==> src/rtl/vend_controller.sv <==
`timescale 1ns/1ps
// Credit-and-dispense controller for the lab 9 vending machine: accumulates coin credit,
// releases products and pays change one nickel per clock-enable tick.
module vend_controller #(
    parameter logic [7:0] MAX_BAL = 8'd95
) (
    input  logic       clk,
    input  logic       reset,
    input  logic       clk_en,
    input  logic [2:0] coin,
    input  logic [3:0] product,
    input  logic [7:0] cost,
    input  logic       cancel,
    output logic [7:0] balance,
    output logic       dispense,
    output logic       change,
    output logic       reject,
    output logic       deny,
    output logic       busy
);

    typedef enum logic [1:0] {
        S_IDLE,
        S_CREDIT,
        S_VEND,
        S_CHANGE
    } state_t;

    state_t     state;
    state_t     state_next;
    logic [2:0] coin_q;
    logic [3:0] product_q;
    logic       cancel_q;
    logic [2:0] coin_ev;
    logic       buy_ev;
    logic       cancel_ev;
    logic [7:0] cost_ev;

    logic [7:0] balance_next;
    logic       dispense_next;
    logic       change_next;
    logic       reject_next;
    logic       deny_next;
    logic       busy_next;

    logic       open;
    logic       cancel_go;
    logic       buy_go;
    logic       coin_go;
    logic       coin_one;
    logic       can_buy;
    logic       fits;
    logic       capture_ok;
    logic [7:0] coin_value;

    always_comb begin
        case (coin_ev)
            3'b001:  coin_value = 8'd5;
            3'b010:  coin_value = 8'd10;
            3'b100:  coin_value = 8'd25;
            default: coin_value = 8'd0;
        endcase
    end

    // Events are registered one cycle after the edge is seen; priority is cancel, purchase, coin.
    assign open       = (state == S_IDLE) || (state == S_CREDIT);
    assign cancel_go  = cancel_ev && (state == S_CREDIT);
    assign buy_go     = buy_ev && open && !cancel_go;
    assign coin_go    = (|coin_ev) && open && !cancel_go && !buy_go;
    assign coin_one   = $onehot(coin_ev);
    assign can_buy    = balance >= cost_ev;
    assign fits       = ({1'b0, balance} + {1'b0, coin_value}) <= {1'b0, MAX_BAL};
    assign capture_ok = open && (state_next != S_VEND);

    always_comb begin
        state_next = state;
        case (state)
            S_IDLE, S_CREDIT: begin
                if (cancel_go)
                    state_next = S_CHANGE;
                else if (buy_go && can_buy)
                    state_next = S_VEND;
                else if (coin_go && coin_one && fits)
                    state_next = S_CREDIT;
            end
            S_VEND:
                state_next = (balance != cost_ev) ? S_CHANGE : S_IDLE;
            S_CHANGE: begin
                if (balance == 8'd0)
                    state_next = S_IDLE;
                else if (clk_en && (balance <= 8'd5))
                    state_next = S_IDLE;
            end
            default:
                state_next = S_IDLE;
        endcase
    end

    always_comb begin
        balance_next  = balance;
        dispense_next = (state_next == S_VEND);
        change_next   = 1'b0;
        reject_next   = 1'b0;
        deny_next     = 1'b0;
        busy_next     = (state_next == S_VEND) || (state_next == S_CHANGE);
        case (state)
            S_IDLE, S_CREDIT: begin
                if (buy_go && !can_buy)
                    deny_next = 1'b1;
                if (coin_go) begin
                    if (coin_one && fits)
                        balance_next = balance + coin_value;
                    else
                        reject_next = 1'b1;
                end
            end
            S_VEND: begin
                balance_next = balance - cost_ev;
                reject_next  = |coin_ev;
            end
            S_CHANGE: begin
                reject_next = |coin_ev;
                if (clk_en && (balance != 8'd0)) begin
                    change_next  = 1'b1;
                    balance_next = balance - 8'd5;
                end
            end
            default: ;
        endcase
    end

    // Edge registers reset to ones so a button held through reset release never fires.
    always_ff @(posedge clk or negedge reset) begin
        if (!reset) begin
            state     <= S_IDLE;
            coin_q    <= '1;
            product_q <= '1;
            cancel_q  <= 1'b1;
            coin_ev   <= '0;
            buy_ev    <= 1'b0;
            cancel_ev <= 1'b0;
            cost_ev   <= '0;
            balance   <= '0;
            dispense  <= 1'b0;
            change    <= 1'b0;
            reject    <= 1'b0;
            deny      <= 1'b0;
            busy      <= 1'b0;
        end else begin
            state     <= state_next;
            coin_q    <= coin;
            product_q <= product;
            cancel_q  <= cancel;
            coin_ev   <= coin & ~coin_q;
            buy_ev    <= (|(product & ~product_q)) && $onehot(product) && (cost != 8'd0);
            cancel_ev <= cancel && !cancel_q;
            if (capture_ok && (|(product & ~product_q)))
                cost_ev <= cost;
            balance   <= balance_next;
            dispense  <= dispense_next;
            change    <= change_next;
            reject    <= reject_next;
            deny      <= deny_next;
            busy      <= busy_next;
        end
    end

endmodule
==> config.mk <==
export PLATFORM = ihp-sg13g2
export DESIGN_NAME = vend_controller
export DESIGN_NICKNAME = d
export VERILOG_FILES = /design/src/rtl/vend_controller.sv
export SDC_FILE = /design/constraint.sdc
export NUM_CORES = 1
export LEC_CHECK = 0
export CAP_MARGIN = 20
export CORE_UTILIZATION = 55
export DETAILED_ROUTE_END_ITERATION = 10
export DONT_BUFFER_PORTS = 1
export PLACE_DENSITY_LB_ADDON = 0.1
export SYNTH_ARGS = -nofsm -noshare
export SYNTH_HDL_FRONTEND = slang
export SYNTH_SLANG_ARGS = --single-unit
==> constraint.sdc <==
create_clock -name clk -period 1.88 [get_ports clk]
set_input_delay 0.376 -clock clk [delete_from_list [all_inputs] [get_ports clk]]
set_output_delay 0.376 -clock clk [all_outputs]
set_load 0.005 [all_outputs]
Word level (Yosys, flattened, before mapping)

Cells that the tools add are included.

Word-level logic and storage cells: 97
Input port bits: 19
Output and inout bits: 13
Register bits: 36

Equality and inequality tests: 15
Bitwise logic cells: 4
Reduce and logical (&&, ||, !) cells: 33
Add/subtract/negate cells: 9
Multiplexer cells: 19
Magnitude comparators: 3

Operators by type and width:

| kind                | count |
|---|---|
| $mux 8              | 3 |
| $pmux 8 s3          | 1 |
| $logic_and 1x1->1   | 18 |
| $reduce_bool 8->1   | 2 |
| $pmux 5 s3          | 1 |
| $mux 2              | 6 |
| $add 8x8->9         | 1 |
| $le 9x7->1 const B  | 1 |
| $add 8x8->8         | 1 |
| $eq 2x2->1 const B  | 4 |
| $ge 8x8->1          | 1 |
| $le 8x3->1 const B  | 1 |
| $logic_not 8->1     | 1 |
| $ne 2x2->1 const B  | 4 |
| $ne 8x8->1          | 1 |
| $sub 8x3->8 const B | 1 |
| $sub 8x8->8         | 1 |
| $add 1x1->2         | 3 |
| $eq 3x1->1 const B  | 2 |
| $mux 1              | 6 |
| $pmux 2 s3          | 1 |
| $and 4x4->4         | 1 |
| $eq 2x1->1 const B  | 2 |
| $logic_not 1->1     | 4 |
| other kinds (14)    | 16 |

Depth between registers and ports, before layout

Gate-level depths: netlist of run 1.

Word-level depth: 15
Depth in mapped cells: 9
Mapped depth without buffers: 7

Worst setup path before layout of run 1

Ideal clock, no wire load.

Path type: reg2reg
From: reg balance[6]
To: reg balance[7]
Clock period less this slack: 1420 ps
Path slack: 460 ps
Arrival time: 1296 ps
Setup time: 124 ps
Data required time: 1756 ps
Path buffers: 1
Cell stages (with the launch flop): 9
Cells stage by stage: dfrbpq_1 -> buf_16 -> xor2_1 -> nor2_2 -> and2_1 -> a221oi_1 -> xnor2_1 -> nor3_1 -> or4_1

Word-level cells in the longest chain between the ends: 5
Elaborated cells on any way between the ends: 15
Those cells by class: add/sub: 4; order compare: 1; eq/ne: 2; mux: 4; reduce/logical: 4

Ends and longest elaborated chain:

| item                              | RTL line | text |
|---|---|---|
| start: declaration                | 14       | `output logic [7:0] balance,` |
| start signal: assignment          | 159      | `balance <= balance_next;` |
| $add 8x8->9                       | 72       | `assign fits = ({1'b0, balance} + {1'b0, coin_value}) <= {1'b0, MAX_BAL};` |
| $le 9x7->1                        | 72       |  |
| $logic_and 1x1->1                 | 111      | `if (coin_one && fits)` |
| $ne 2x2->1 (no source line)       | --       |  |
| $reduce_and 3->1 (no source line) | --       |  |

Parallel ways exist; a longest one is shown, timed or not. The select of a mux whose other input is x is not followed.
A chain may end at the register's enable or synchronous reset.

Final worst setup path of run 1

From: reg coin_ev[2]
To: reg balance[7]

Word-level cells in the longest chain between the ends: 7
Elaborated cells on any way between the ends: 20
Those cells by class: add/sub: 3; order compare: 1; eq/ne: 6; mux: 4; reduce/logical: 6

Ends and longest elaborated chain:

| item                               | RTL line | text |
|---|---|---|
| start: declaration                 | 34       | `logic [2:0] coin_ev;` |
| start signal: assignment           | 154      | `coin_ev <= coin & ~coin_q;` |
| $eq 3x3->1 (tied with other cells) | 57       | `case (coin_ev)` |
| $pmux 5 s3                         | 57       |  |
| $add 8x8->9                        | 72       |  |
| $le 9x7->1                         | 72       |  |
| $logic_and 1x1->1                  | 111      |  |
| $ne 2x2->1 (no source line)        | --       |  |
| $reduce_and 3->1 (no source line)  | --       |  |

Parallel ways exist; a longest one is shown, timed or not. The select of a mux whose other input is x is not followed.

==> results.json, run 1 <==
{
  "status": "completed",
  "final_util": 0.583,
  "setup_viol": 0,
  "cp_max_fo": 7,
  "leakagePower_nw": 221,
  "cts.clk_slew.worst_paths_ns": 0.04,
  "hold_buffers": 0,
  "rows": 23,
  "cts_resized": 0,
  "finalCritPeriodShare": 0.869,
  "critPathLaunchType": "flop",
  "clk_root_buffer_cell": "buf_4",
  "worstMarginPinSlew_ns": 0.336,
  "fillers": 442,
  "crit_top_cell": "buf_1",
  "port_buffers": 0,
  "fin_skew_ns": 0.00562,
  "hold_start": "cancel",
  "grt_max_degree": 36,
  "diodes": 0,
  "vias_per_cell": 6.90,
  "post_route_cells_drive_above_1_share": 0.0755,
  "synth_area_leaders": "dfrbpq_1 38%, a21oi_1 4.9%, o21ai_1 4.7%",
  "grt_util_all_layers": 0.0776,
  "cp_data_arrival_time_ns": 1.74,
  "die_area_um2": 15700,
  "maxSlewHeadroom": 0.866,
  "overflow": 0,
  "die_h_um": 125,
  "synthCells": 297,
  "hold_path_class": "in -> reg",
  "ir_drop_v": 0.00525,
  "period_needed_ns": 1.63,
  "power.density_nw_per_um2": 719,
  "cts.sinks": 35,
  "syn_area_um2": 4480,
  "cts_buffers": 9,
  "synth_nets": 316,
  "ys_types": 39,
  "start_util": 0.574,
  "timing.setup.tns_ns": 0,
  "cp.required_ns": 1.99,
  "hold_viol": 0,
  "finalMaxSlewViolations": 0,
  "synth_compound_area_frac": 0.182,
  "rsz0062_at_grt": "false",
  "synthMuxAreaShare": 0.0405,
  "ys_warn_count": 1,
  "vias": 2195,
  "syn_to_final_growth_pct": 1.70,
  "worst-setup-path-type": "reg -> reg",
  "gp_congestion": 0.504,
  "synthFlopType": "dfrbpq_1",
  "ys_seq_elements": 35,
  "cts_tree": "done",
  "cpLargestDelayFamily": "simple AND/OR/NAND/NOR gates",
  "grt_pass1_vias": 2206,
  "path_buf_inv": 2,
  "synth_top_cell_by_area": "dfrbpq_1",
  "synth_comb_area_leader": "simple AND/OR/NAND/NOR gates",
  "clk_latency_ns": 0.23,
  "final_nets": 334,
  "dp_hpwl_mm": 6.38,
  "routed_wl_mm": 8.21,
  "regToRegStartpoint": "coin_ev[2]",
  "wire_per_inst_um": 25.8,
  "drtIter0Drc": 139,
  "synth_common_cells": "35 x dfrbpq_1, 24 x a21oi_1, 23 x o21ai_1",
  "synth_top_area_share": 0.383,
  "worstPathCellList": "buf_1, nor2b_1, and4_1, or3_1, nand2b_2, a221oi_1, buf_1, a21oi_1, or4_1",
  "slowest_stage": "dfrbpq_1",
  "postCtsSetupBuffers": 0,
  "antenna_found_initial": 0,
  "endpoint_kind": "flop",
  "htree_levels": 3,
  "synthSimpleGateAreaFrac": 0.268,
  "ios": 32,
  "cap_violations": 0,
  "ant_nets": 0,
  "dr.pass1.iters": 4,
  "cp-startpoint": "coin_ev[2]",
  "fmax_ghz": 0.612,
  "drc": 0,
  "cpPeakStageDelay_ns": 0.25,
  "core_area_um2": 7800,
  "clockBufferDepth": 2,
  "syn_area_per_cell_um2": 15.1,
  "grt_pass1_wl_mm": 13.4,
  "die_width_um": 125,
  "yosysMostFrequentCell": "dfrbpq_1",
  "drv_fanout": 0,
  "synth_seq_area_share": 0.383,
  "synthXorXnorAreaFrac": 0.0486,
  "taps": 0
}
-- layer usage --
layer | track usage | routed length [um]
Metal2 | 0.187 | 3960
Metal3 | 0.130 | 3980
Metal4 | 0 | 275
Metal5 | 0 | 0
-- state kept, by name, summed over array words and instances, names as in the netlist --
register and count:
balance 8, cost_ev 8, product_q 4, coin_ev 3, coin_q 3, state 2
buy_ev 1, cancel_ev 1, cancel_q 1, change 1, deny 1, dispense 1
reject 1
-- cell usage in the layout, fill, tap and decap left out --
cell type / instances
or2_1: 3
a21o_2: 1
or4_1: 1
nand2_2: 1
or3_2: 1
nor3_1: 12
and4_2: 1
a21o_1: 7
and3_1: 1
nor4_2: 3
or3_1: 3
nand2b_2: 2
buf_4: 9
nand2b_1: 16
dfrbpq_1: 35
nand4_1: 4
nand3_1: 7
xnor2_1: 11
inv_1: 24
nor2_1: 18
nand2_1: 14
buf_1: 20
nor2b_1: 14
a21oi_2: 1
a221oi_1: 12
nor4_1: 6
and4_1: 1
o21ai_1: 23
mux2_1: 10
nor2b_2: 1
xor2_1: 4
inv_2: 1
and2_1: 15
a21oi_1: 24
buf_2: 1
a22oi_1: 9
nor2_2: 2
-- worst register-to-register path, stage by stage, from the launching register on --
cell and delay [ns]:
dfrbpq_1 0.25, buf_1 0.13, nor2b_1 0.13, and4_1 0.21
or3_1 0.13, nand2b_2 0.06, a221oi_1 0.17, buf_1 0.17
a21oi_1 0.06, or4_1 0.20
-- stage by stage --
stage	setup WS (ns)	total power [mW]	hold slack, ns	std cells	cell area [um^2]
5_1_grt	0.0871	3.51	0.169	318	4550
6_report	0.246	3.27	0.198	318	4550
3_5_place_dp	0.276	2.90	0.252	304	4390
4_1_cts	0.253	3.28	0.179	318	4550
2_1_floorplan	0.460	2.67	0.249	297	4480
3_3_place_gp	0.281	2.90	0.251	304	4390
-- path summary, 6_finish.rpt --
path,endpoint,slack (ns),depth (start not counted)
setup / recovery,balance[7],0.25,9
hold / removal,cancel_q,0.20,1
setup reg to reg,balance[7],0.25,9
hold reg to reg,cancel_ev,0.26,1
max in group asynchronous,coin_ev[2],1.60,0
min in group asynchronous,state[1],0.25,0
-- layout make-up --
| cell class | instances | area [um^2] | share of cell area |
|---|---|---|---|
| inverter | 20 | 111 | 0.0243 |
| clock buffer | 9 | 131 | 0.0287 |
| timing repair buffer | 21 | 154 | 0.0339 |
| multi-input combinational | 228 | 2410 | 0.530 |
| sequential | 35 | 1710 | 0.377 |
| clock inverter | 5 | 27.2 | 0.00598 |
-- cells by family (layout without fill, tap and decap cells) --
group | after synthesis | in the layout
mux | 10 | 10
flops | 35 | 35
buf+inv | 34 | 55
simple gates | 126 | 126
compound gates | 77 | 77
xor+xnor | 15 | 15
-- report_power, final --
| group | total, mW | switching [mW] | internal (mW) |
|---|---|---|---|
| sequential | 1.45 | 0.162 | 1.29 |
| clock | 0.361 | 0.178 | 0.183 |
| combinational | 1.46 | 0.809 | 0.654 |
| total | 3.27 | 1.15 | 2.12 |
(Power assumes the default switching activity.)
==> run 2: changes to the inputs <==
--- a/config.mk
+++ b/config.mk
@@ -10,6 +10,7 @@
 export DETAILED_ROUTE_END_ITERATION = 10
 export DONT_BUFFER_PORTS = 1
 export PLACE_DENSITY_LB_ADDON = 0.1
+export REMOVE_ABC_BUFFERS = 1
 export SYNTH_ARGS = -nofsm -noshare
 export SYNTH_HDL_FRONTEND = slang
 export SYNTH_SLANG_ARGS = --single-unit
==> run 2 against run 1 <==
Net effect: worst setup slack improved by 0.0055 ns; clock skew grew 0.0013 ns; first-iteration DRC count up 24%; largest cell class unchanged; largest power group is now sequential cells.
==> results.json, run 2 (synthesis results as in run 1) <==
{
  "status": "completed",
  "maxSlewHeadroom": 0.857,
  "drtIter0Drc": 172,
  "worst-setup-path-type": "reg -> reg",
  "htree_levels": 3,
  "layout_commonest_cell": "dfrbpq_1",
  "gp_congestion": 0.482,
  "critPathLaunchType": "flop",
  "endpoint_kind": "flop",
  "drc": 0,
  "vias_per_cell": 6.57,
  "vias": 2089,
  "ir_drop_v": 0.0105,
  "switchingPower_mw": 1.14,
  "largest_registers": "balance: 8 flops, cost_ev: 8 flops, product_q: 4 flops",
  "cap_violations": 0,
  "mostFrequentLayoutCells": "35 x dfrbpq_1, 24 x inv_1, 24 x a21oi_1",
  "p_clk_frac": 0.111,
  "power.density_nw_per_um2": 717,
  "ant_nets": 0,
  "drv_fanout": 0,
  "internal_power_mw": 2.12,
  "wire_per_inst_um": 24.7,
  "clockBufferDepth": 2,
  "cts.sinks": 35,
  "grt_pass1_wl_mm": 12.6,
  "fmax_ghz": 0.614,
  "hold_viol": 0,
  "die_h_um": 125,
  "cp_max_fo": 8,
  "rows": 23,
  "rr_worst_depth": 7,
  "clk_latency_ns": 0.23,
  "hold_buffers": 0,
  "fin_skew_ns": 0.00688,
  "cts_tree": "done",
  "dp_hpwl_mm": 6.23,
  "dr.pass1.iters": 4,
  "switching_share": 0.349,
  "ios": 32,
  "start_util": 0.574,
  "die_width_um": 125,
  "routed_wl_mm": 7.85,
  "postCtsSetupBuffers": 0,
  "leakagePower_nw": 223,
  "rsz0062_at_grt": "false",
  "taps": 0,
  "finalMaxSlewViolations": 0,
  "diodes": 0,
  "worstMarginPinSlew_ns": 0.357,
  "die_area_um2": 15700,
  "cp_data_arrival_time_ns": 1.74,
  "cts_resized": 0,
  "syn_to_final_growth_pct": 1.70,
  "grt_util_all_layers": 0.0730,
  "cts_buffers": 9,
  "grt_pass1_vias": 2120,
  "pre_cts_ws_ns": 0.265,
  "whs_path_depth": 1,
  "overflow": 0,
  "pwr-share-seq": 0.444,
  "combinationalPowerShare": 0.445,
  "finalCritPeriodShare": 0.866,
  "multi_input_area_um2": 2410,
  "post_route_cells_drive_above_1_share": 0.0755,
  "cts.clk_slew.worst_paths_ns": 0.04,
  "timing.final.ws_setup_ns": 0.251,
  "setup_viol": 0,
  "core_area_um2": 7800,
  "port_buffers": 0,
  "final_nets": 334,
  "fillers": 431,
  "hold_path_class": "in -> reg",
  "timing.setup.tns_ns": 0,
  "period_needed_ns": 1.63,
  "clk_root_buffer_cell": "buf_4",
  "cp.required_ns": 1.99,
  "grt_max_degree": 36,
  "antenna_found_initial": 0,
  "regArea_um2": 1710
}
==> run 2: cell counts in the layout (fill, tap and decap cells not counted) <==
No cell type changed its count.
==> run 2: final cells by class <==
cell class,instances,area share
clock buffers,9,0.0287
flip-flops and latches,35,0.377
multi-input cells,228,0.530
inverters,20,0.0243
repair buffers,21,0.0339
clock inverters,5,0.00598
==> run 2: stage by stage <==
stage / area [um^2] / cells / utilization / total power, mW / hold WS [ns]
final: 4550 / 318 / 0.583 / 3.26 / 0.195
after global placement: 4390 / 304 / 0.563 / 2.89 / 0.252
after detailed placement: 4390 / 304 / 0.563 / 2.90 / 0.250
after CTS: 4550 / 318 / 0.583 / 3.27 / 0.183
after global routing: 4550 / 318 / 0.583 / 3.50 / 0.166
after floorplan: 4240 / 283 / - / 2.53 / 0.249
==> run 2: path summary, 6_finish.rpt <==
path | from | to | slack, ns
max | balance[0] | balance[7] | 0.25
min in group asynchronous | reset | balance[0] | 0.25
min reg2reg | coin_q[1] | coin_ev[1] | 0.26
max reg2reg | balance[0] | balance[7] | 0.25
min | coin[1] | coin_q[1] | 0.20
max in group asynchronous | reset | balance[4] | 1.60
==> run 2: routing by layer <==
metal   GRT usage  vias to the layer above  wire, um
Metal5          0                        -         0
Metal4          0                        0        63
Metal3      0.123                       26      3680
Metal2      0.174                      950      4100
Metal1          -                     1113         -
==> run 2: power by group through the flow <==
stage / sequential (mW) / clock, mW / combinational [mW]
after floorplan: 1.49 / 0 / 1.03
after global placement: 1.46 / 0 / 1.43
after detailed placement: 1.47 / 0 / 1.43
after CTS: 1.46 / 0.371 / 1.44
after global routing: 1.48 / 0.404 / 1.61
final: 1.45 / 0.362 / 1.45
==> run 2: worst max-delay path, stage by stage, from the launching register on <==
cell and delay, ns:
dfrbpq_1 0.23, nand2b_1 0.15, a221oi_1 0.22, a21oi_2 0.14, a221oi_1 0.34, xnor2_1 0.16, nor3_1 0.06, or4_1 0.20
==> run 3: changes to the inputs <==
--- a/config.mk
+++ b/config.mk
@@ -6,7 +6,8 @@
 export NUM_CORES = 1
 export LEC_CHECK = 0
 export CAP_MARGIN = 20
-export CORE_UTILIZATION = 55
+export CORE_MARGIN = 18
+export CORE_UTILIZATION = 45
 export DETAILED_ROUTE_END_ITERATION = 10
 export DONT_BUFFER_PORTS = 1
 export PLACE_DENSITY_LB_ADDON = 0.1
==> run 3 against run 2 <==
Net effect: register-to-register slack improved by 0.02 ns; global-route usage decreased by 0.38 points; design area decreased by 0.12%; via count increased by 0.91%.
==> results.json, run 3 (synthesis results as in run 1) <==
{
  "status": "completed",
  "die_width_um": 136,
  "die_area_um2": 18400,
  "cp_data_arrival_time_ns": 1.73,
  "drc": 0,
  "hold_path_class": "in -> reg",
  "power.density_nw_per_um2": 722,
  "finalCritPeriodShare": 0.855,
  "clockBufferDepth": 2,
  "rows": 26,
  "wire_per_inst_um": 27.2,
  "crit_top_cell": "a221oi_1",
  "cp_max_fo": 7,
  "ant_nets": 0,
  "multi_input_area_um2": 2410,
  "cts.clk_slew.worst_paths_ns": 0.05,
  "fillers": 610,
  "setup_viol": 0,
  "post_route_cells_drive_above_1_share": 0.0823,
  "syn_to_final_growth_pct": 1.58,
  "worstPathCellList": "nand2b_1, a221oi_1, a21oi_2, a221oi_1, xnor2_1, nor3_1, or4_1",
  "port_buffers": 0,
  "hold_buffers": 0,
  "grt_util_all_layers": 0.0692,
  "slowest_stage": "a221oi_1",
  "cts_buffers": 9,
  "wl_metal2_mm": 4.44,
  "path_buf_inv": 0,
  "fin_skew_ns": 0.00828,
  "fmax_ghz": 0.622,
  "clk_latency_ns": 0.23,
  "gp_congestion": 0.497,
  "cts_tree": "done",
  "hold_slack_ns": 0.192,
  "vias": 2108,
  "dp.cells": 302,
  "antenna_found_initial": 0,
  "cts.sinks": 35,
  "vias_per_cell": 6.67,
  "grt_max_degree": 36,
  "timing.setup.tns_ns": 0,
  "metal3_length_mm": 4.03,
  "largest_registers": "balance: 8 flops, cost_ev: 8 flops, product_q: 4 flops",
  "postCtsSetupBuffers": 0,
  "leakagePower_nw": 341,
  "critPathLaunchType": "flop",
  "regArea_um2": 1710,
  "cap_violations": 0,
  "hold_viol": 0,
  "cpLargestDelayFamily": "compound AO/OA/AOI/OAI gates",
  "dr.pass1.iters": 4,
  "routed_wl_mm": 8.59,
  "maxSlewHeadroom": 0.863,
  "dp_hpwl_mm": 6.71,
  "period_needed_ns": 1.61,
  "mostFrequentLayoutCells": "35 x dfrbpq_1, 24 x inv_1, 24 x a21oi_1",
  "cpPeakStageDelay_ns": 0.34,
  "rsz0062_at_grt": "false",
  "overflow": 0,
  "taps": 0,
  "grt_pass1_wl_mm": 13.9,
  "layout_commonest_cell": "dfrbpq_1",
  "ios": 32,
  "worst-setup-path-type": "reg -> reg",
  "diodes": 0,
  "fin_cells": 316,
  "cp.required_ns": 2.00,
  "core_area_um2": 9770,
  "cts_resized": 0,
  "final_nets": 332,
  "start_util": 0.458,
  "stdcell_area_um2": 4550,
  "endpoint_kind": "flop",
  "clk_root_buffer_cell": "buf_4",
  "finalMaxSlewViolations": 0,
  "place_area_um2": 4390,
  "dr_wl_metal4_um": 130,
  "worstMarginPinSlew_ns": 0.344,
  "grt_pass1_vias": 2190,
  "drv_fanout": 0,
  "die_h_um": 136,
  "drtIter0Drc": 142,
  "htree_levels": 3,
  "ir_drop_v": 0.00611
}
==> run 3: worst paths after layout <==
| kind | slack [ns] | startpoint | depth (start not counted) | to |
|---|---|---|---|---|
| max | 0.27 | cost_ev[0] | 7 | balance[7] |
| min | 0.19 | coin[2] | 1 | coin_q[2] |
| max reg2reg | 0.27 | cost_ev[0] | 7 | balance[7] |
| min reg2reg | 0.26 | coin_q[1] | 1 | coin_ev[1] |
| max in group asynchronous | 1.61 | reset | 0 | cancel_q |
| min in group asynchronous | 0.24 | reset | 0 | product_q[2] |
==> run 3: layout make-up <==
type	count	area share
multi-input combinational	228	0.531
timing repair buffer	19	0.0327
sequential	35	0.377
clock inverter	5	0.00599
inverter	20	0.0243
clock buffer	9	0.0287
==> run 3: per-layer routing <==
layer   track usage  vias to the layer above  part of all wire
Metal1            -                     1115                 -
Metal2        0.170                      963              0.52
Metal3        0.113                       30              0.47
Metal4            0                        0             0.015
Metal5            0                        -                 0
==> run 3: where the power goes <==
group / switching (mW) / total (mW) / internal [mW]
logic: 0.790 / 1.44 / 0.654
clock network: 0.191 / 0.374 / 0.183
registers: 0.179 / 1.47 / 1.29
==> run 3: per-stage QoR <==
step / worst slack (ns) / util / total power, mW
global placement: 0.281 / 0.449 / 2.92
detailed placement: 0.287 / 0.449 / 2.92
global route: 0.142 / 0.466 / 3.52
finish: 0.272 / 0.466 / 3.28
CTS: 0.270 / 0.466 / 3.30
floorplan: 0.238 / - / 2.53
